<file path="src/rtl/writeback_stage.sv">
// ---------------------------------------------------------------------------
// writeback_stage
// Final (WB) stage of a 5-stage MIPS pipeline. Holds the MEM/WB pipeline
// register, selects ALU result or load data, aligns/extends sub-word loads
// (big-endian byte lanes) and drives the register-file write port. Each valid
// instruction produces exactly one register write, stall never repeats it,
// and writes to $0 are suppressed. A retired-instruction counter is kept.
//
// Optional feature: define WB_FWD_EN to add a forwarding port to EX.
//
// Ports
//   clk, rst_n           clock (rising edge), async active-low reset
//   i_stall              hold MEM/WB contents
//   i_flush              invalidate MEM/WB at next edge (wins over stall)
//   i_mem_*              MEM-stage instruction fields
//   o_rf_din/waddr/write register-file write port
//   o_wb_valid           MEM/WB holds a valid instruction
//   o_retire_count       instructions retired since reset (wraps)
//   o_fwd_valid/rd/data  forwarding port (WB_FWD_EN only)
// ---------------------------------------------------------------------------
module writeback_stage #(
  parameter int DATA_W = 32,
  parameter int ADDR_W = 5
) (
  input  logic              clk,
  input  logic              rst_n,
  input  logic              i_stall,
  input  logic              i_flush,
  input  logic              i_mem_valid,
  input  logic [DATA_W-1:0] i_mem_alu_result,
  input  logic [DATA_W-1:0] i_mem_load_data,
  input  logic [ADDR_W-1:0] i_mem_rd,
  input  logic              i_mem_reg_write,
  input  logic              i_mem_mem_to_reg,
  input  logic [1:0]        i_mem_size,
  input  logic              i_mem_unsigned,
  output logic [DATA_W-1:0] o_rf_din,
  output logic [ADDR_W-1:0] o_rf_waddr,
  output logic              o_rf_write,
  output logic              o_wb_valid,
  output logic [31:0]       o_retire_count
`ifdef WB_FWD_EN
  ,
  output logic              o_fwd_valid,
  output logic [ADDR_W-1:0] o_fwd_rd,
  output logic [DATA_W-1:0] o_fwd_data
`endif
);

  logic              r_valid;
  logic              r_committed;
  logic [DATA_W-1:0] r_alu;
  logic [DATA_W-1:0] r_load;
  logic [ADDR_W-1:0] r_rd;
  logic              r_reg_write;
  logic              r_mem_to_reg;
  logic [1:0]        r_size;
  logic              r_unsigned;
  logic [31:0]       r_retire;

  logic              w_capture;
  logic              w_commit;
  logic              w_wr_en;
  logic [7:0]        w_byte;
  logic [15:0]       w_half;
  logic [DATA_W-1:0] w_load;
  logic [DATA_W-1:0] w_rf_din;

  assign w_capture = ~i_stall & ~i_flush;
  // An entry commits on the first edge it is present; later stall edges
  // see committed=1 and therefore neither rewrite nor recount it.
  assign w_commit  = r_valid & ~r_committed;
  assign w_wr_en   = r_valid & r_reg_write & (r_rd != '0);

  always_ff @(posedge clk or negedge rst_n) begin
    if (!rst_n) begin
      r_valid      <= 1'b0;
      r_committed  <= 1'b0;
      r_alu        <= '0;
      r_load       <= '0;
      r_rd         <= '0;
      r_reg_write  <= 1'b0;
      r_mem_to_reg <= 1'b0;
      r_size       <= 2'b00;
      r_unsigned   <= 1'b0;
      r_retire     <= 32'd0;
    end else begin
      // A flushed entry whose write is in flight still retires this edge.
      if (w_commit) r_retire <= r_retire + 32'd1;

      if (i_flush) begin
        r_valid     <= 1'b0;
        r_committed <= 1'b0;
      end else if (w_capture) begin
        r_valid      <= i_mem_valid;
        r_committed  <= 1'b0;
        r_alu        <= i_mem_alu_result;
        r_load       <= i_mem_load_data;
        r_rd         <= i_mem_rd;
        r_reg_write  <= i_mem_reg_write;
        r_mem_to_reg <= i_mem_mem_to_reg;
        r_size       <= i_mem_size;
        r_unsigned   <= i_mem_unsigned;
      end else if (r_valid) begin
        r_committed <= 1'b1;
      end
    end
  end

  // Big-endian lanes: offset 0 is the most significant byte.
  always_comb begin
    w_byte   = 8'h00;
    w_half   = 16'h0000;
    w_load   = r_load;
    w_rf_din = r_alu;
    case (r_alu[1:0])
      2'd0:    w_byte = r_load[31:24];
      2'd1:    w_byte = r_load[23:16];
      2'd2:    w_byte = r_load[15:8];
      default: w_byte = r_load[7:0];
    endcase
    w_half = r_alu[1] ? r_load[15:0] : r_load[31:16];
    case (r_size)
      2'b00:   w_load = {{24{w_byte[7] & ~r_unsigned}}, w_byte};
      2'b01:   w_load = {{16{w_half[15] & ~r_unsigned}}, w_half};
      default: w_load = r_load;  // 10 and 11 both mean word
    endcase
    if (r_mem_to_reg) w_rf_din = w_load;
  end

  assign o_rf_din       = w_rf_din;
  assign o_rf_waddr     = r_rd;
  assign o_rf_write     = w_wr_en & ~r_committed;
  assign o_wb_valid     = r_valid;
  assign o_retire_count = r_retire;

`ifdef WB_FWD_EN
  // Forwarding stays live for the whole stall, unlike the one-shot write.
  assign o_fwd_valid = w_wr_en;
  assign o_fwd_rd    = r_rd;
  assign o_fwd_data  = w_rf_din;
`endif

endmodule

</file>
<file path="config.mk">
export PLATFORM = asap7
export DESIGN_NAME = writeback_stage
export DESIGN_NICKNAME = d
export VERILOG_FILES = /design/src/rtl/writeback_stage.sv
export SDC_FILE = /design/constraint.sdc
export NUM_CORES = 1
export LEC_CHECK = 0
export ABC_AREA = 1
export BUFFER_PORTS_ARGS = -buffer_cell BUFx2_ASAP7_75t_R
export CORE_AREA = 1 1 15.2 15.4
export CORNER = TC
export CTS_BUF_LIST = BUFx16f_ASAP7_75t_R
export DETAILED_ROUTE_END_ITERATION = 10
export DIE_AREA = 0 0 16.2 16.4
export PLACE_DENSITY = 0.79
export REMOVE_ABC_BUFFERS = 1
export SLEW_MARGIN = 40
export SYNTH_ARGS = -nofsm -noshare
export SYNTH_HDL_FRONTEND = slang
export SYNTH_SLANG_ARGS = --single-unit
</file>
<file path="constraint.sdc">
# times in ps, capacitances in fF
create_clock -name clk -period 586 [get_ports clk]
set_input_delay 0 -clock clk [delete_from_list [all_inputs] [get_ports clk]]
set_output_delay 0 -clock clk [all_outputs]
set_load 2 [all_outputs]
</file>
<file path="asap7_excerpts/config.mk">
# Some lines of asap7/config.mk
# A value set with ?= is a default, which the design's own settings replace.
export DONT_USE_CELLS          = *x1p*_ASAP7* *xp*_ASAP7*
export DONT_USE_CELLS          += SDF* ICG*
export IO_PLACER_H             ?= M4
export IO_PLACER_V             ?= M5
export PLACE_DENSITY ?= 0.60
export MIN_ROUTING_LAYER       ?= M2
export MIN_CLK_ROUTING_LAYER   ?= M4
export MAX_ROUTING_LAYER       ?= M7
</file>
<file path="asap7_excerpts/tech.lef">
# Some lines of asap7/lef/asap7_tech_1x_201209.lef
LAYER M2
  TYPE ROUTING ;
  DIRECTION HORIZONTAL ;
  WIDTH 0.018 ;
  PITCH 0.045 0.036 ;
END M2
LAYER M3
  TYPE ROUTING ;
  DIRECTION VERTICAL ;
  PITCH 0.036 ;
  WIDTH 0.018 ;
END M3
LAYER M4
  TYPE ROUTING ;
  DIRECTION HORIZONTAL ;
  PITCH 0.048 ;
  WIDTH 0.024 ;
END M4
LAYER M5
  TYPE ROUTING ;
  DIRECTION VERTICAL ;
  PITCH 0.048 ;
  WIDTH 0.024 ;
END M5
LAYER M6
  TYPE ROUTING ;
  DIRECTION HORIZONTAL ;
  PITCH 0.064 ;
  WIDTH 0.032 ;
END M6
LAYER M7
  TYPE ROUTING ;
  DIRECTION VERTICAL ;
  PITCH 0.064 ;
  WIDTH 0.032 ;
  TYPE ROUTING ;
  DIRECTION VERTICAL ;
END M7
# Some lines of asap7/lef/asap7sc7p5t_28_R_1x_220121a.lef
SITE asap7sc7p5t
  CLASS CORE ;
  SIZE 0.054 BY 0.270 ;
END asap7sc7p5t
</file>
<file path="asap7_excerpts/setRC.tcl">
# Some lines of asap7/setRC.tcl
# kohm/um and fF/um, for estimates until the routed wires are extracted.
set_layer_rc -layer M2 -resistance 4.62311E-02 -capacitance 1.84542E-01
set_layer_rc -layer M3 -resistance 3.63251E-02 -capacitance 1.53955E-01
set_layer_rc -layer M4 -resistance 2.03083E-02 -capacitance 1.89434E-01
set_layer_rc -layer M5 -resistance 1.93005E-02 -capacitance 1.71593E-01
set_layer_rc -layer M6 -resistance 1.18619E-02 -capacitance 1.76146E-01
set_layer_rc -layer M7 -resistance 1.25311E-02 -capacitance 1.47030E-01
set_wire_rc -signal -resistance 3.23151E-02 -capacitance 1.73323E-01
set_wire_rc -clock -resistance 5.13971E-02 -capacitance 1.44549E-01
</file>
<file path="asap7_excerpts/cells.lib">
/* Excerpt of the cell library that the flow read, with its values unchanged. It holds, for a
   selection of cell families, the type with the most total area after synthesis of the first run.
   It also covers part of the worst setup path after synthesis of the first run. Some of that path's
   arcs have their delay table, with only the index points near the path's slews and loads. Of an
   arc's conditions, only those that set its delay on the path are kept. All files have the units
   and conditions of the first. Other cells, attributes and tables are omitted. */
/* asap7/lib/NLDM/asap7sc7p5t_AO_RVT_TT_nldm_211120.lib.gz */
library (asap7sc7p5t_AO_RVT_TT_nldm_211120) {
  delay_model : table_lookup;
  capacitive_load_unit (1,ff);
  leakage_power_unit : "1pW";
  time_unit : "1ps";
  voltage_unit : "1V";
  nom_temperature : 25;
  nom_voltage : 0.7;
  operating_conditions (PVT_0P7V_25C) {
    process : 1;
    temperature : 25;
    voltage : 0.7;
  }
  cell (AO21x1_ASAP7_75t_R) {
    area : 0.08748;
    leakage_power () {
      value : 121.333;
    }
    pin (Y) {
      direction : output;
      function : "(A1 * A2) + (B)";
    }
    pin (A1) {
      direction : input;
      capacitance : 0.556025;
      rise_capacitance : 0.556025;
      fall_capacitance : 0.547479;
    }
    pin (A2) {
      direction : input;
      capacitance : 0.57002;
      rise_capacitance : 0.57002;
      fall_capacitance : 0.56961;
    }
    pin (B) {
      direction : input;
      capacitance : 0.570737;
      rise_capacitance : 0.56451;
      fall_capacitance : 0.570737;
    }
  }
}
/* asap7/lib/NLDM/asap7sc7p5t_SEQ_RVT_TT_nldm_220123.lib */
library (asap7sc7p5t_SEQ_RVT_TT_nldm_220123) {
  lu_table_template (delay_template_7x7) {
    variable_1 : input_net_transition;
    variable_2 : total_output_net_capacitance;
  }
  cell (DFFASRHQNx1_ASAP7_75t_R) {
    area : 0.37908;
    leakage_power () {
      value : 288.555;
    }
    pin (QN) {
      direction : output;
      function : "IQN";
      timing () {
        related_pin : "CLK";
        timing_sense : non_unate;
        timing_type : rising_edge;
        cell_rise (delay_template_7x7) {
          index_1 ("5, 10");
          index_2 ("2.88, 5.76");
          values ( \
            "65.0016, 79.1087", \
            "66.7304, 80.8384" \
          );
        }
      }
    }
    pin (CLK) {
      direction : input;
      capacitance : 0.462899;
      rise_capacitance : 0.462899;
      fall_capacitance : 0.461096;
    }
    pin (D) {
      direction : input;
      capacitance : 0.561679;
      rise_capacitance : 0.561679;
      fall_capacitance : 0.558755;
    }
    pin (RESETN) {
      direction : input;
      capacitance : 0.73979;
      rise_capacitance : 0.73979;
      fall_capacitance : 0.737324;
    }
    pin (SETN) {
      direction : input;
      capacitance : 1.07945;
      rise_capacitance : 1.07724;
      fall_capacitance : 1.07945;
    }
    ff (IQN,IQNN) {
      clear : "!SETN";
      clocked_on : "CLK";
      next_state : "!D";
      preset : "!RESETN";
    }
  }
}
/* asap7/lib/NLDM/asap7sc7p5t_SIMPLE_RVT_TT_nldm_211120.lib.gz */
library (asap7sc7p5t_SIMPLE_RVT_TT_nldm_211120) {
  lu_table_template (delay_template_7x7_x1) {
    variable_1 : input_net_transition;
    variable_2 : total_output_net_capacitance;
  }
  cell (NAND2x2_ASAP7_75t_R) {
    area : 0.1458;
    pin (Y) {
      direction : output;
      function : "(!A) + (!B)";
      timing () {
        related_pin : "A";
        timing_sense : negative_unate;
        timing_type : combinational;
        cell_rise (delay_template_7x7_x1) {
          index_1 ("10, 20, 40");
          index_2 ("2.88, 5.76, 11.52");
          values ( \
            "14.9962, 20.89, 32.3737", \
            "18.69, 24.5359, 36.0475", \
            "25.2834, 32.0861, 43.7188" \
          );
        }
      }
    }
    pin (A) {
      direction : input;
      capacitance : 1.92205;
      rise_capacitance : 1.92205;
      fall_capacitance : 1.84754;
    }
    pin (B) {
      direction : input;
      capacitance : 2.03952;
      rise_capacitance : 2.03814;
      fall_capacitance : 2.03952;
    }
  }
  cell (NAND3x1_ASAP7_75t_R) {
    area : 0.16038;
    pin (Y) {
      direction : output;
      function : "(!A) + (!B) + (!C)";
      timing () {
        related_pin : "B";
        timing_sense : negative_unate;
        timing_type : combinational;
        cell_rise (delay_template_7x7_x1) {
          index_1 ("10, 20, 40");
          index_2 ("1.44, 2.88");
          values ( \
            "16.9927, 22.8846", \
            "20.597, 26.4551", \
            "27.4735, 33.9196" \
          );
        }
      }
    }
    pin (A) {
      direction : input;
      capacitance : 1.29358;
      rise_capacitance : 1.29249;
      fall_capacitance : 1.29358;
    }
    pin (B) {
      direction : input;
      capacitance : 1.26033;
      rise_capacitance : 1.26033;
      fall_capacitance : 1.20717;
    }
    pin (C) {
      direction : input;
      capacitance : 1.208;
      rise_capacitance : 1.208;
      fall_capacitance : 1.14982;
    }
  }
  cell (NOR2x1_ASAP7_75t_R) {
    area : 0.08748;
    leakage_power () {
      value : 82.0628;
    }
    pin (Y) {
      direction : output;
      function : "(!A * !B)";
      timing () {
        related_pin : "A";
        timing_sense : negative_unate;
        timing_type : combinational;
        cell_fall (delay_template_7x7_x1) {
          index_1 ("40, 80");
          index_2 ("1.44, 2.88");
          values ( \
            "21.9899, 28.065", \
            "29.4085, 37.7984" \
          );
        }
      }
      timing () {
        related_pin : "B";
        timing_sense : negative_unate;
        timing_type : combinational;
        cell_fall (delay_template_7x7_x1) {
          index_1 ("10, 20, 40");
          index_2 ("0.72, 1.44");
          values ( \
            "9.06089, 11.5417", \
            "11.6821, 14.8341", \
            "15.2783, 19.5744" \
          );
        }
      }
    }
    pin (A) {
      direction : input;
      capacitance : 1.00136;
      rise_capacitance : 0.963743;
      fall_capacitance : 1.00136;
    }
    pin (B) {
      direction : input;
      capacitance : 1.01718;
      rise_capacitance : 1.01718;
      fall_capacitance : 1.01471;
    }
  }
  cell (NOR3x1_ASAP7_75t_R) {
    area : 0.16038;
    pin (Y) {
      direction : output;
      function : "(!A * !B * !C)";
      timing () {
        related_pin : "A";
        timing_sense : negative_unate;
        timing_type : combinational;
        cell_fall (delay_template_7x7_x1) {
          index_1 ("40, 80, 160");
          index_2 ("2.88, 5.76, 11.52");
          values ( \
            "27.5127, 37.5618, 56.3144", \
            "36.6271, 50.0996, 70.816", \
            "49.5325, 68.0397, 95.2895" \
          );
        }
      }
    }
    pin (A) {
      direction : input;
      capacitance : 1.31584;
      rise_capacitance : 1.31584;
      fall_capacitance : 1.31276;
    }
    pin (B) {
      direction : input;
      capacitance : 1.27821;
      rise_capacitance : 1.22697;
      fall_capacitance : 1.27821;
    }
    pin (C) {
      direction : input;
      capacitance : 1.2352;
      rise_capacitance : 1.17855;
      fall_capacitance : 1.2352;
    }
  }
  cell (XOR2x2_ASAP7_75t_R) {
    area : 0.16038;
    pin (Y) {
      direction : output;
      function : "(A * !B) + (!A * B)";
      timing () {
        related_pin : "A";
        timing_sense : negative_unate;
        timing_type : combinational;
        when : "B";
        cell_rise (delay_template_7x7_x1) {
          index_1 ("10, 20");
          index_2 ("1.44, 2.88");
          values ( \
            "33.7981, 37.603", \
            "37.0541, 40.8184" \
          );
        }
      }
    }
    pin (A) {
      direction : input;
      capacitance : 0.920837;
      rise_capacitance : 0.839147;
      fall_capacitance : 0.920837;
    }
    pin (B) {
      direction : input;
      capacitance : 0.972031;
      rise_capacitance : 0.972031;
      fall_capacitance : 0.964337;
    }
  }
}
</file>
# Cells and area after synthesis of the first run, for the excerpt's cell types
# synth_cells_by_type
lib_cell,n,area_um2
DFFASRHQNx1,108,40.941
NOR2x1,106,9.273
AO21x1,91,7.961
XOR2x2,25,4.010
NAND3x1,5,0.802
NOR3x1,5,0.802
NAND2x2,3,0.437
types not in the excerpt (27),269,24.392
all cells,612,88.617

# Slew, load and delay along the worst setup path after synthesis of the first run
# Ideal clock, no wire load.
# synth_launch
kind,flip-flop to flip-flop
launch_clk_at_ps,0.0
# synth_arcs
lib_cell,arc,edges,input_transition_ps,load_fF,cell_delay_ps,t_out_ps
DFFASRHQNx1,CLK->QN,rise->rise,0.0,4.54,71.4,71.4
NOR2x1,A->Y,rise->fall,53.1,2.39,28.9,100.3
NAND2x2,A->Y,fall->rise,30.7,7.54,32.2,132.5
NOR3x1,A->Y,rise->fall,42.9,2.95,28.4,160.9
NAND3x1,B->Y,fall->rise,32.1,2.87,31.0,191.9
NOR2x1,B->Y,rise->fall,38.0,0.92,16.1,207.9
XOR2x2,A->Y,fall->rise,16.2,0.56,33.5,241.5
# synth_capture
t_arrival_ps,241.5
required_ps,567.1
slack_ps,325.6

==> results.md, run 1 <==
* Status: finished, final reports clean
* Slew @ Worst Pin at 178 ps
* M3 routed WL at 1.00 mm
* 1st-iter DRT viols at 155
* Placed cells at 951
* # setup viols final at 0
* Lkg Pwr at 84.7 nW
* Post-CTS Resized at 0
* Initial core utilization at 43.8%
* Area grow syn2layout at 38.2%
* Routed len/inst at 1.80 um
* Wire length on M4 at 242 um
* Predominant post-synthesis flop cell: DFFASRHQNx1
* Distinct cells, synth at 34
* Minimum clock period at 412 ps
* Post-synth ARST share at 100%
* Clock Latency Late Sink at 51 ps
* M2 Wirelength at 718 um
* Die Span Y at 16.4 um
* Die footprint at 266 um2
* Top cell type by total area after synthesis: DFFASRHQNx1
* H-tree levels at 3
* Final Non-Filler Cells at 1129
* RSZ-0062 raised after global routing: no
* Maxcap violations at 0
* Total GRT Usage at 9.37%
* Worst Path Required at 586 ps
* CP max FO at 18
* CP dominant cell by count: OAI21x1
* PnR worst setup slack at 174 ps
* Setup Total Neg Slack at 0 ps
* PD cells at 5140 mW/mm2
* Share of layout cells above drive strength 1 at 42.2%
* Max IR drop VDD at 2.29 mV
* Crit path largest cell delay at 105 ps
* Tot Pwr at 0.000630 W
* First-pass GRT wire length at 3.23 mm
* GP Congestion at 0.569
* Number of global-route vias before repair at 6722
* Arrival @ worst endpoint at 412 ps
* Grt ovf at 0
* Number of routed nets with antenna violations at 0
* Mean Syn Cell Area at 0.145 um2
* CTS Buf Count at 9
* Crit path cell chain: INVx4 -> NAND2x2 -> OAI21x1 -> NOR2x1 -> AOI211x1 -> OAI21x1 -> BUFx4f -> BUFx6f -> AOI21x1 -> BUFx2
* Reg clk slew, reported paths at 13 ps
* # diodes at 0
* Cell count after synthesis at 612
* Nets at 1097
* Sequential element share of the synthesized area at 46.2%
* Crit share post-route at 70.3%
* FMAX at 2.43 GHz
* Post-detail-place hpwl at 1.43 mm
* Pins Over Slew Limit at 0
* Rows at 53
* Routed vias at 7050
* Post-Syn Area at 88.6 um2
* First-pass DRT Iterations at 4
* Area share of the largest cell type after synthesis at 46.2%
* CTS Sinks at 108
* DR DRC count at 0
* Max-Slew Margin vs Limit at 44.3%
* IO Pins at 150
* Port Buffers at 149
* Min-Delay Path Class: in -> async
* Core ar. at 202 um2
* CTS tree: built
* Vias/cell at 6.24
* Setup WS pre-CTS at 213 ps
* Die width at 16.2 um
* Post-synth top cells: 108 x DFFASRHQNx1, 106 x NOR2x1, 91 x AO21x1
* Yosys Warn Count at 1
* Maximum clock path buffer count at 2
* #FFs+latches synth at 108
* Pin count of the biggest net entering global routing at 149
* Clk_skew at 4.72 ps
* DRT Wirelength at 2.03 mm
* Synth area leaders: DFFASRHQNx1 46%, NOR2x1 10%, AO21x1 9.0%
* CP max-delay cell: DFFASRHQNx1
* Worst setup SP type: register
* Crit path capture type: output pin
* Crit Path Class: reg -> out
* Most common cell in the netlist: DFFASRHQNx1
* Clk Tree Root Cell: BUFx16f
* Hold Vio Cnt, Final at 0
[path summary, 6_finish.rpt]
kind	start	end	slack, ps	cells after the start
min in group clk	i_flush	o_wb_valid	3	4
worst max register to register	o_retire_count[4]	o_retire_count[28]	300	6
worst min-delay path	rst_n	r_load[11]	3	4
worst min register to register	o_retire_count[10]	o_retire_count[10]	62	1
worst max-delay path	r_alu[1]	o_rf_din[19]	174	10
max in group asynchronous	rst_n	o_wb_valid	517	4
[stage by stage]
step	hold WS, ps	area, um2	utilization [%]
2_1_floorplan	-21.2	91.0	-
3_3_place_gp	24.6	105	52.1
3_5_place_dp	24.8	106	52.2
4_1_cts	0.608	121	59.6
5_1_grt	2.28	122	60.5
6_report	2.88	122	60.5
[power breakdown]
part	internal, W	switching [W]
Sequential	0.000192	0.0000263
Combinational	0.000104	0.000106
Clock	0.000112	0.0000893
[kinds of logic after synthesis]
group	share of synthesized area (%)
and+or+nand+nor	22.1
other	0.0494
buffers and inverters	6.25
AOI/OAI and AO/OA	20.8
xor gates and xnor gates	4.52
DFF	46.2
[cell usage in the layout, fill, tap and decap left out, types with 21 or more instances in the layout]
master         n
TIEHIx1      108
DFFASRHQNx1  108
AND2x2        31
OA21x2        22
AO21x1        91
BUFx2        303
NAND2x1       21
XOR2x2        25
INVx1         69
NOR2x1       106
[worst max-delay path, delay by kind of cell, from the launching register on]
kind / cells / cell delay (ps)
buffers and inverters: 4 / 123
AOI/OAI and AO/OA: 4 / 89
DFF: 1 / 105
and+or+nand+nor: 2 / 37
[per-layer routing]
layer | global-route usage, % | vias up | share of wire [%]
M4 | 3.56 | 77 | 12
M2 | 20.6 | 3842 | 35
M1 | - | 2699 | -
M3 | 19.4 | 432 | 49
M6 | 0 | 0 | 0
M5 | 2.30 | 0 | 3.3
M7 | 0 | - | 0
[timing repair]
action / in CTS / in global routing
hold buffers: 155 / 1
setup buffers: 0 / 0
endpoints found under the hold margin: 123 / 11
[final cells by class]
| type | count | area, um2 |
|---|---|---|
| Sequential cell | 108 | 40.9 |
| Timing Repair Buffer | 317 | 24.8 |
| Multi-Input combinational cell | 401 | 42.1 |
| Tie cell | 108 | 4.72 |
| Clock inverter | 7 | 0.642 |
| Tap cell | 106 | 3.09 |
| Fill cell | 1047 | 80.0 |
| Inverter | 73 | 3.28 |
| Clock buffer | 9 | 2.89 |
(Power assumes the default switching activity.)
==> run 2, diff against run 1 <==
==> constraint.sdc (replaced) <==
# times in ps, capacitances in fF
create_clock -name clk -period 416 [get_ports clk]
set_input_delay 0 -clock clk [delete_from_list [all_inputs] [get_ports clk]]
set_output_delay 0 -clock clk [all_outputs]
set_load 2 [all_outputs]
==> run 2 against run 1 <==
- first-iteration DRC count increased by 12%
- setup slack got worse by 120 ps
- power increased by 41%
- critical path type unchanged
- worst hold slack improved by 1.7 ps
- flip-flop and latch count unchanged
- via count decreased by 0.91%
- largest power group unchanged
- highest routed layer unchanged
==> results.md, run 2 (synthesized netlist as in run 1, its figures left out) <==
* Status: finished, final reports clean
* Placed cells at 954
* Top Layer Used: M5
* Wire length on M4 at 235 um
* CTS Sinks at 108
* Most common cell after layout, fill and taps aside: BUFx2
* Nets at 1096
* Final Non-Filler Cells at 1128
* Slew @ Worst Pin at 193 ps
* DRT Wirelength at 2.06 mm
* IO Pins at 150
* Post-detail-place hpwl at 1.46 mm
* M3 routed WL at 1.02 mm
* PD cells at 7300 mW/mm2
* Area grow syn2layout at 37.2%
* Clock Latency Late Sink at 50 ps
* Clk Tree Root Cell: BUFx16f
* Pins Over Slew Limit at 0
* Rows at 53
* CTS tree: built
* Pin count of the biggest net entering global routing at 86
* Die Span Y at 16.4 um
* Clk_skew at 4.20 ps
* Routed vias at 6986
* Minimum clock period at 361 ps
* First-pass DRT Iterations at 4
* Min-Delay Path Class: in -> reg
* Worst Path Required at 416 ps
* Post-CTS Setup Repair Bufs at 0
* M2 Wirelength at 730 um
* Core ar. at 202 um2
* Number of routed nets with antenna violations at 0
* FMAX at 2.77 GHz
* CTS Buf Count at 9
* Reg clk slew, reported paths at 15 ps
* Crit share post-route at 86.7%
* 1st-iter DRT viols at 173
* DR DRC count at 0
* First-pass GRT wire length at 3.31 mm
* Port Buffers at 149
* Arrival @ worst endpoint at 361 ps
* Die width at 16.2 um
* GP Congestion at 0.563
* Final hold slack at 4.53 ps
* Share of layout cells above drive strength 1 at 42.2%
* Max IR drop VDD at 2.94 mV
* Max-Slew Margin vs Limit at 39.7%
* Maximum clock path buffer count at 2
* Vias/cell at 6.19
* RSZ-0062 raised after global routing: no
* Crit Path Class: reg -> out
* # diodes at 0
* Tot Pwr at 0.000887 W
* Hold Vio Cnt, Final at 0
* Die footprint at 266 um2
* Routed len/inst at 1.83 um
* Number of global-route vias before repair at 6883
* Grt ovf at 0
* Final Util at 60.1%
* CP max FO at 18
* Lkg Pwr at 83.1 nW
* # setup viols final at 0
* Total GRT Usage at 9.64%
* Initial core utilization at 43.8%
* Maxcap violations at 0
* Worst setup SP type: register
* Most frequent cells in the layout: 303 x BUFx2, 108 x DFFASRHQNx1, 108 x TIEHIx1, 106 x NOR2x1, 91 x AO21x1
* Crit path capture type: output pin
* H-tree levels at 3
run 2: stage by stage:
step / setup WS [ps] / area [um2] / setup TNS (ps)
6_report: 55.4 / 122 / 0
5_1_grt: 41.8 / 122 / 0
4_1_cts: 42.8 / 121 / 0
3_5_place_dp: 97.0 / 106 / 0
3_3_place_gp: 105 / 106 / 0
2_1_floorplan: -166 / 91.0 / -12441
run 2: timing repair:
action / 4_1_cts / 5_1_grt
gates resized for setup: 0 / 0
hold buffers: 156 / 0
hold endpoints to repair: 126 / 0
run 2: area by class of cell:
| type | instances | area (um2) |
|---|---|---|
| flip-flops and latches | 108 | 40.9 |
| clock buffers | 9 | 2.89 |
| inverters | 73 | 3.28 |
| clock inverters | 7 | 0.642 |
| tie cells | 108 | 4.72 |
| well taps | 106 | 3.09 |
| multi-input cells | 401 | 42.1 |
| fillers | 1058 | 80.8 |
| repair buffers | 316 | 24.0 |
run 2: report_power, final:
group          switching [W]  internal [W]  total (W)  leakage, nW
combinational       0.000151      0.000144   0.000295         60.2
sequential         0.0000361      0.000271   0.000307         17.6
clock               0.000128      0.000158   0.000285         5.37
run 2: final timing paths:
path                                     start                  to  slack [ps]  cells past startpoint
setup / recovery                      r_alu[1]        o_rf_din[19]          55                     10
hold / removal             i_mem_load_data[14]          r_load[14]           5                      4
setup reg to reg             o_retire_count[4]  o_retire_count[28]         135                      6
hold reg to reg             o_retire_count[10]  o_retire_count[10]          65                      1
max in group asynchronous                rst_n         r_committed         344                      4
min in group asynchronous                rst_n          r_load[11]           5                      4
run 2: worst max-delay path, cell delays in order (launching register included):
cell and delay (ps):
DFFASRHQNx1 69, INVx4 26, NAND2x2 20, OAI21x1 17, NOR2x1 15, AOI211x1 20, OAI21x1 42, BUFx4f 36
BUFx6f 25, AOI21x1 11, BUFx2 23
run 2: metal layers:
layer	up-vias	global-route usage (%)
M6	0	0
M4	87	3.57
M3	417	20.1
M2	3786	21.1
M5	0	2.44
M7	-	0
M1	2696	-
==> run 3, diff against run 2 <==
--- a/config.mk
+++ b/config.mk
@@ -7,12 +7,14 @@
 export LEC_CHECK = 0
 export ABC_AREA = 1
 export BUFFER_PORTS_ARGS = -buffer_cell BUFx2_ASAP7_75t_R
-export CORE_AREA = 1 1 15.2 15.4
+export CELL_PAD_IN_SITES_DETAIL_PLACEMENT = 0
+export CELL_PAD_IN_SITES_GLOBAL_PLACEMENT = 1
+export CORE_AREA = 1 1 15.3 15.5
 export CORNER = TC
 export CTS_BUF_LIST = BUFx16f_ASAP7_75t_R
 export DETAILED_ROUTE_END_ITERATION = 10
-export DIE_AREA = 0 0 16.2 16.4
-export PLACE_DENSITY = 0.79
+export DIE_AREA = 0 0 16.3 16.5
+export PLACE_DENSITY = 0.92
 export REMOVE_ABC_BUFFERS = 1
 export SLEW_MARGIN = 40
 export SYNTH_ARGS = -nofsm -noshare
==> run 3 against run 2 <==
- flip-flop and latch count stayed put
- clock-buffer cell count stayed put
- cell area is 0.77% higher
- worst hold slack worse by 0.32 ps
- sequential share of layout area is 0.26 points lower
- clock power is 2% higher
- register-to-register slack hardly changed
==> results.md, run 3 (synthesized netlist as in run 1, its figures left out) <==
* Die Span Y at 16.5 um
* Post-CTS Resized at 0
* Crit Path Class: reg -> out
* CTS Hold Bufs at 156
* CP dominant cell by count: OAI21x1
* Wire length on M4 at 231 um
* CP max FO at 18
* Number of global-route vias before repair at 6795
* Crit path capture type: output pin
* Minimum clock period at 345 ps
* Crit path cell chain: INVx4 -> NAND2x2 -> OAI21x1 -> NOR2x1 -> AOI211x1 -> OAI21x1 -> BUFx3 -> AOI21x1 -> BUFx2
* Crit path largest cell delay at 69 ps
* Worst path bufs/invs at 3
* CP max-delay cell: DFFASRHQNx1
* 1st-iter DRT viols at 165
* Pin count of the biggest net entering global routing at 50
* Grt ovf at 0
* Pins Over Slew Limit at 0
* IO Pins at 150
* Sequential share of power at 34.4%
* Nets at 1100
* R2R Setup Slk at 134 ps
* Die width at 16.3 um
* Slew @ Worst Pin at 138 ps
* Maxcap violations at 0
* Max-Slew Margin vs Limit at 56.9%
* Switching part of the total at 35.7%
* Clk network pwr share at 32.6%
* Status: finished, final reports clean
* Post-CTS Setup Repair Bufs at 0
* Routed vias at 7009
* Crit share post-route at 82.9%
* CTS Buf Count at 9
* GP Congestion at 0.556
* Setup WS pre-CTS at 129 ps
* PD cells at 7310 mW/mm2
* CTS tree: built
* DR DRC count at 0
* M2 Wirelength at 710 um
* Port Buffers at 149
* Total GRT Usage at 9.84%
* Die footprint at 269 um2
* H-tree levels at 3
* Min-Delay Path Class: in -> async
* Reg clk slew, reported paths at 14 ps
* Worst Path Required at 416 ps
* Rows at 53
* RSZ-0062 raised after global routing: no
* Lkg Pwr at 83.6 nW
* Final hold slack at 4.22 ps
* First-pass GRT wire length at 3.36 mm
* CTS Sinks at 108
* DRT Wirelength at 2.12 mm
* Pint at 0.000575 W
* Area grow syn2layout at 38.3%
* Hold Vio Cnt, Final at 0
* R2R Path Start: o_retire_count[4]
* Vias/cell at 6.19
* Setup Total Neg Slack at 0 ps
* Worst setup SP type: register
* Reg-to-Reg End: o_retire_count[30]
* Most frequent cells in the layout: 304 x BUFx2, 108 x DFFASRHQNx1, 108 x TIEHIx1, 106 x NOR2x1, 91 x AO21x1
* First-pass DRT Iterations at 4
* M3 routed WL at 1.09 mm
* Routed len/inst at 1.87 um
* Clk Tree Root Cell: BUFx16f
* # diodes at 0
* Maximum clock path buffer count at 2
* Max IR drop VDD at 3.40 mV
* Post-detail-place hpwl at 1.52 mm
* Combinational fraction of design power at 33.0%
* Most common cell after layout, fill and taps aside: BUFx2
* Initial core utilization at 43.4%
* Number of routed nets with antenna violations at 0
* PnR worst setup slack at 71.1 ps
* Sw power at 0.000320 W
* Share of layout cells above drive strength 1 at 42.4%
* Crit path max-delay family: buffers and inverters
* Clk_skew at 4.26 ps
* FMAX at 2.90 GHz
* Critical path depth in cells at 9
* Arrival @ worst endpoint at 345 ps
* Core ar. at 204 um2
* # setup viols final at 0
* R2R cell count at 6
* Clock Latency Late Sink at 50 ps
## run 3: layer usage
| metal | GRT usage, % | part of all wire, % | vias up |
|---|---|---|---|
| M5 | 2.89 | 3.9 | 0 |
| M2 | 20.8 | 34 | 3811 |
| M1 | - | - | 2704 |
| M3 | 21.1 | 52 | 412 |
| M7 | 0 | 0 | - |
| M6 | 0 | 0 | 0 |
| M4 | 3.25 | 11 | 82 |
## run 3: area by class of cell
cell class	instances	area (um2)
clock buffers	9	2.89
clock inverters	7	1.15
fillers	1062	81.5
inverters	73	3.28
multi-input cells	401	42.1
flip-flops and latches	108	40.9
well taps	106	3.09
tie cells	108	4.72
repair buffers	320	24.4
## run 3: metrics by stage
step / total power (W) / instance area [um2] / cells / utilization [%]
global route: 0.000927 / 123 / 1132 / 60.1
floorplan: 0.000504 / 91.0 / 690 / -
global placement: 0.000577 / 106 / 955 / 52.0
finish: 0.000895 / 123 / 1132 / 60.1
CTS: 0.000900 / 123 / 1132 / 60.1
detailed placement: 0.000582 / 107 / 960 / 52.5
## run 3: worst reg2reg max path, stage by stage, from the launching register on
cell and delay [ps]:
DFFASRHQNx1 79, NOR2x1 32, NAND2x2 34, NOR3x1 32, NAND3x1 35, NOR2x1 18
XOR2x2 34
## run 3: power groups by stage
stage                     combinational, W  sequential, W  clock, W
after floorplan                   0.000191       0.000313         0
after detailed placement          0.000270       0.000312         0
after global routing              0.000312       0.000310  0.000305
final                             0.000296       0.000308  0.000292
after CTS                         0.000296       0.000308  0.000296
after global placement            0.000265       0.000312         0
## run 3: worst max-delay path by stage
stage,startpoint,to
after floorplan,i_flush,o_rf_waddr[0]
after CTS,r_alu[1],o_rf_din[19]
final,r_alu[1],o_rf_din[19]
after global routing,r_alu[1],o_rf_din[19]
after global placement,r_alu[1],o_rf_din[22]
after detailed placement,r_alu[1],o_rf_din[19]
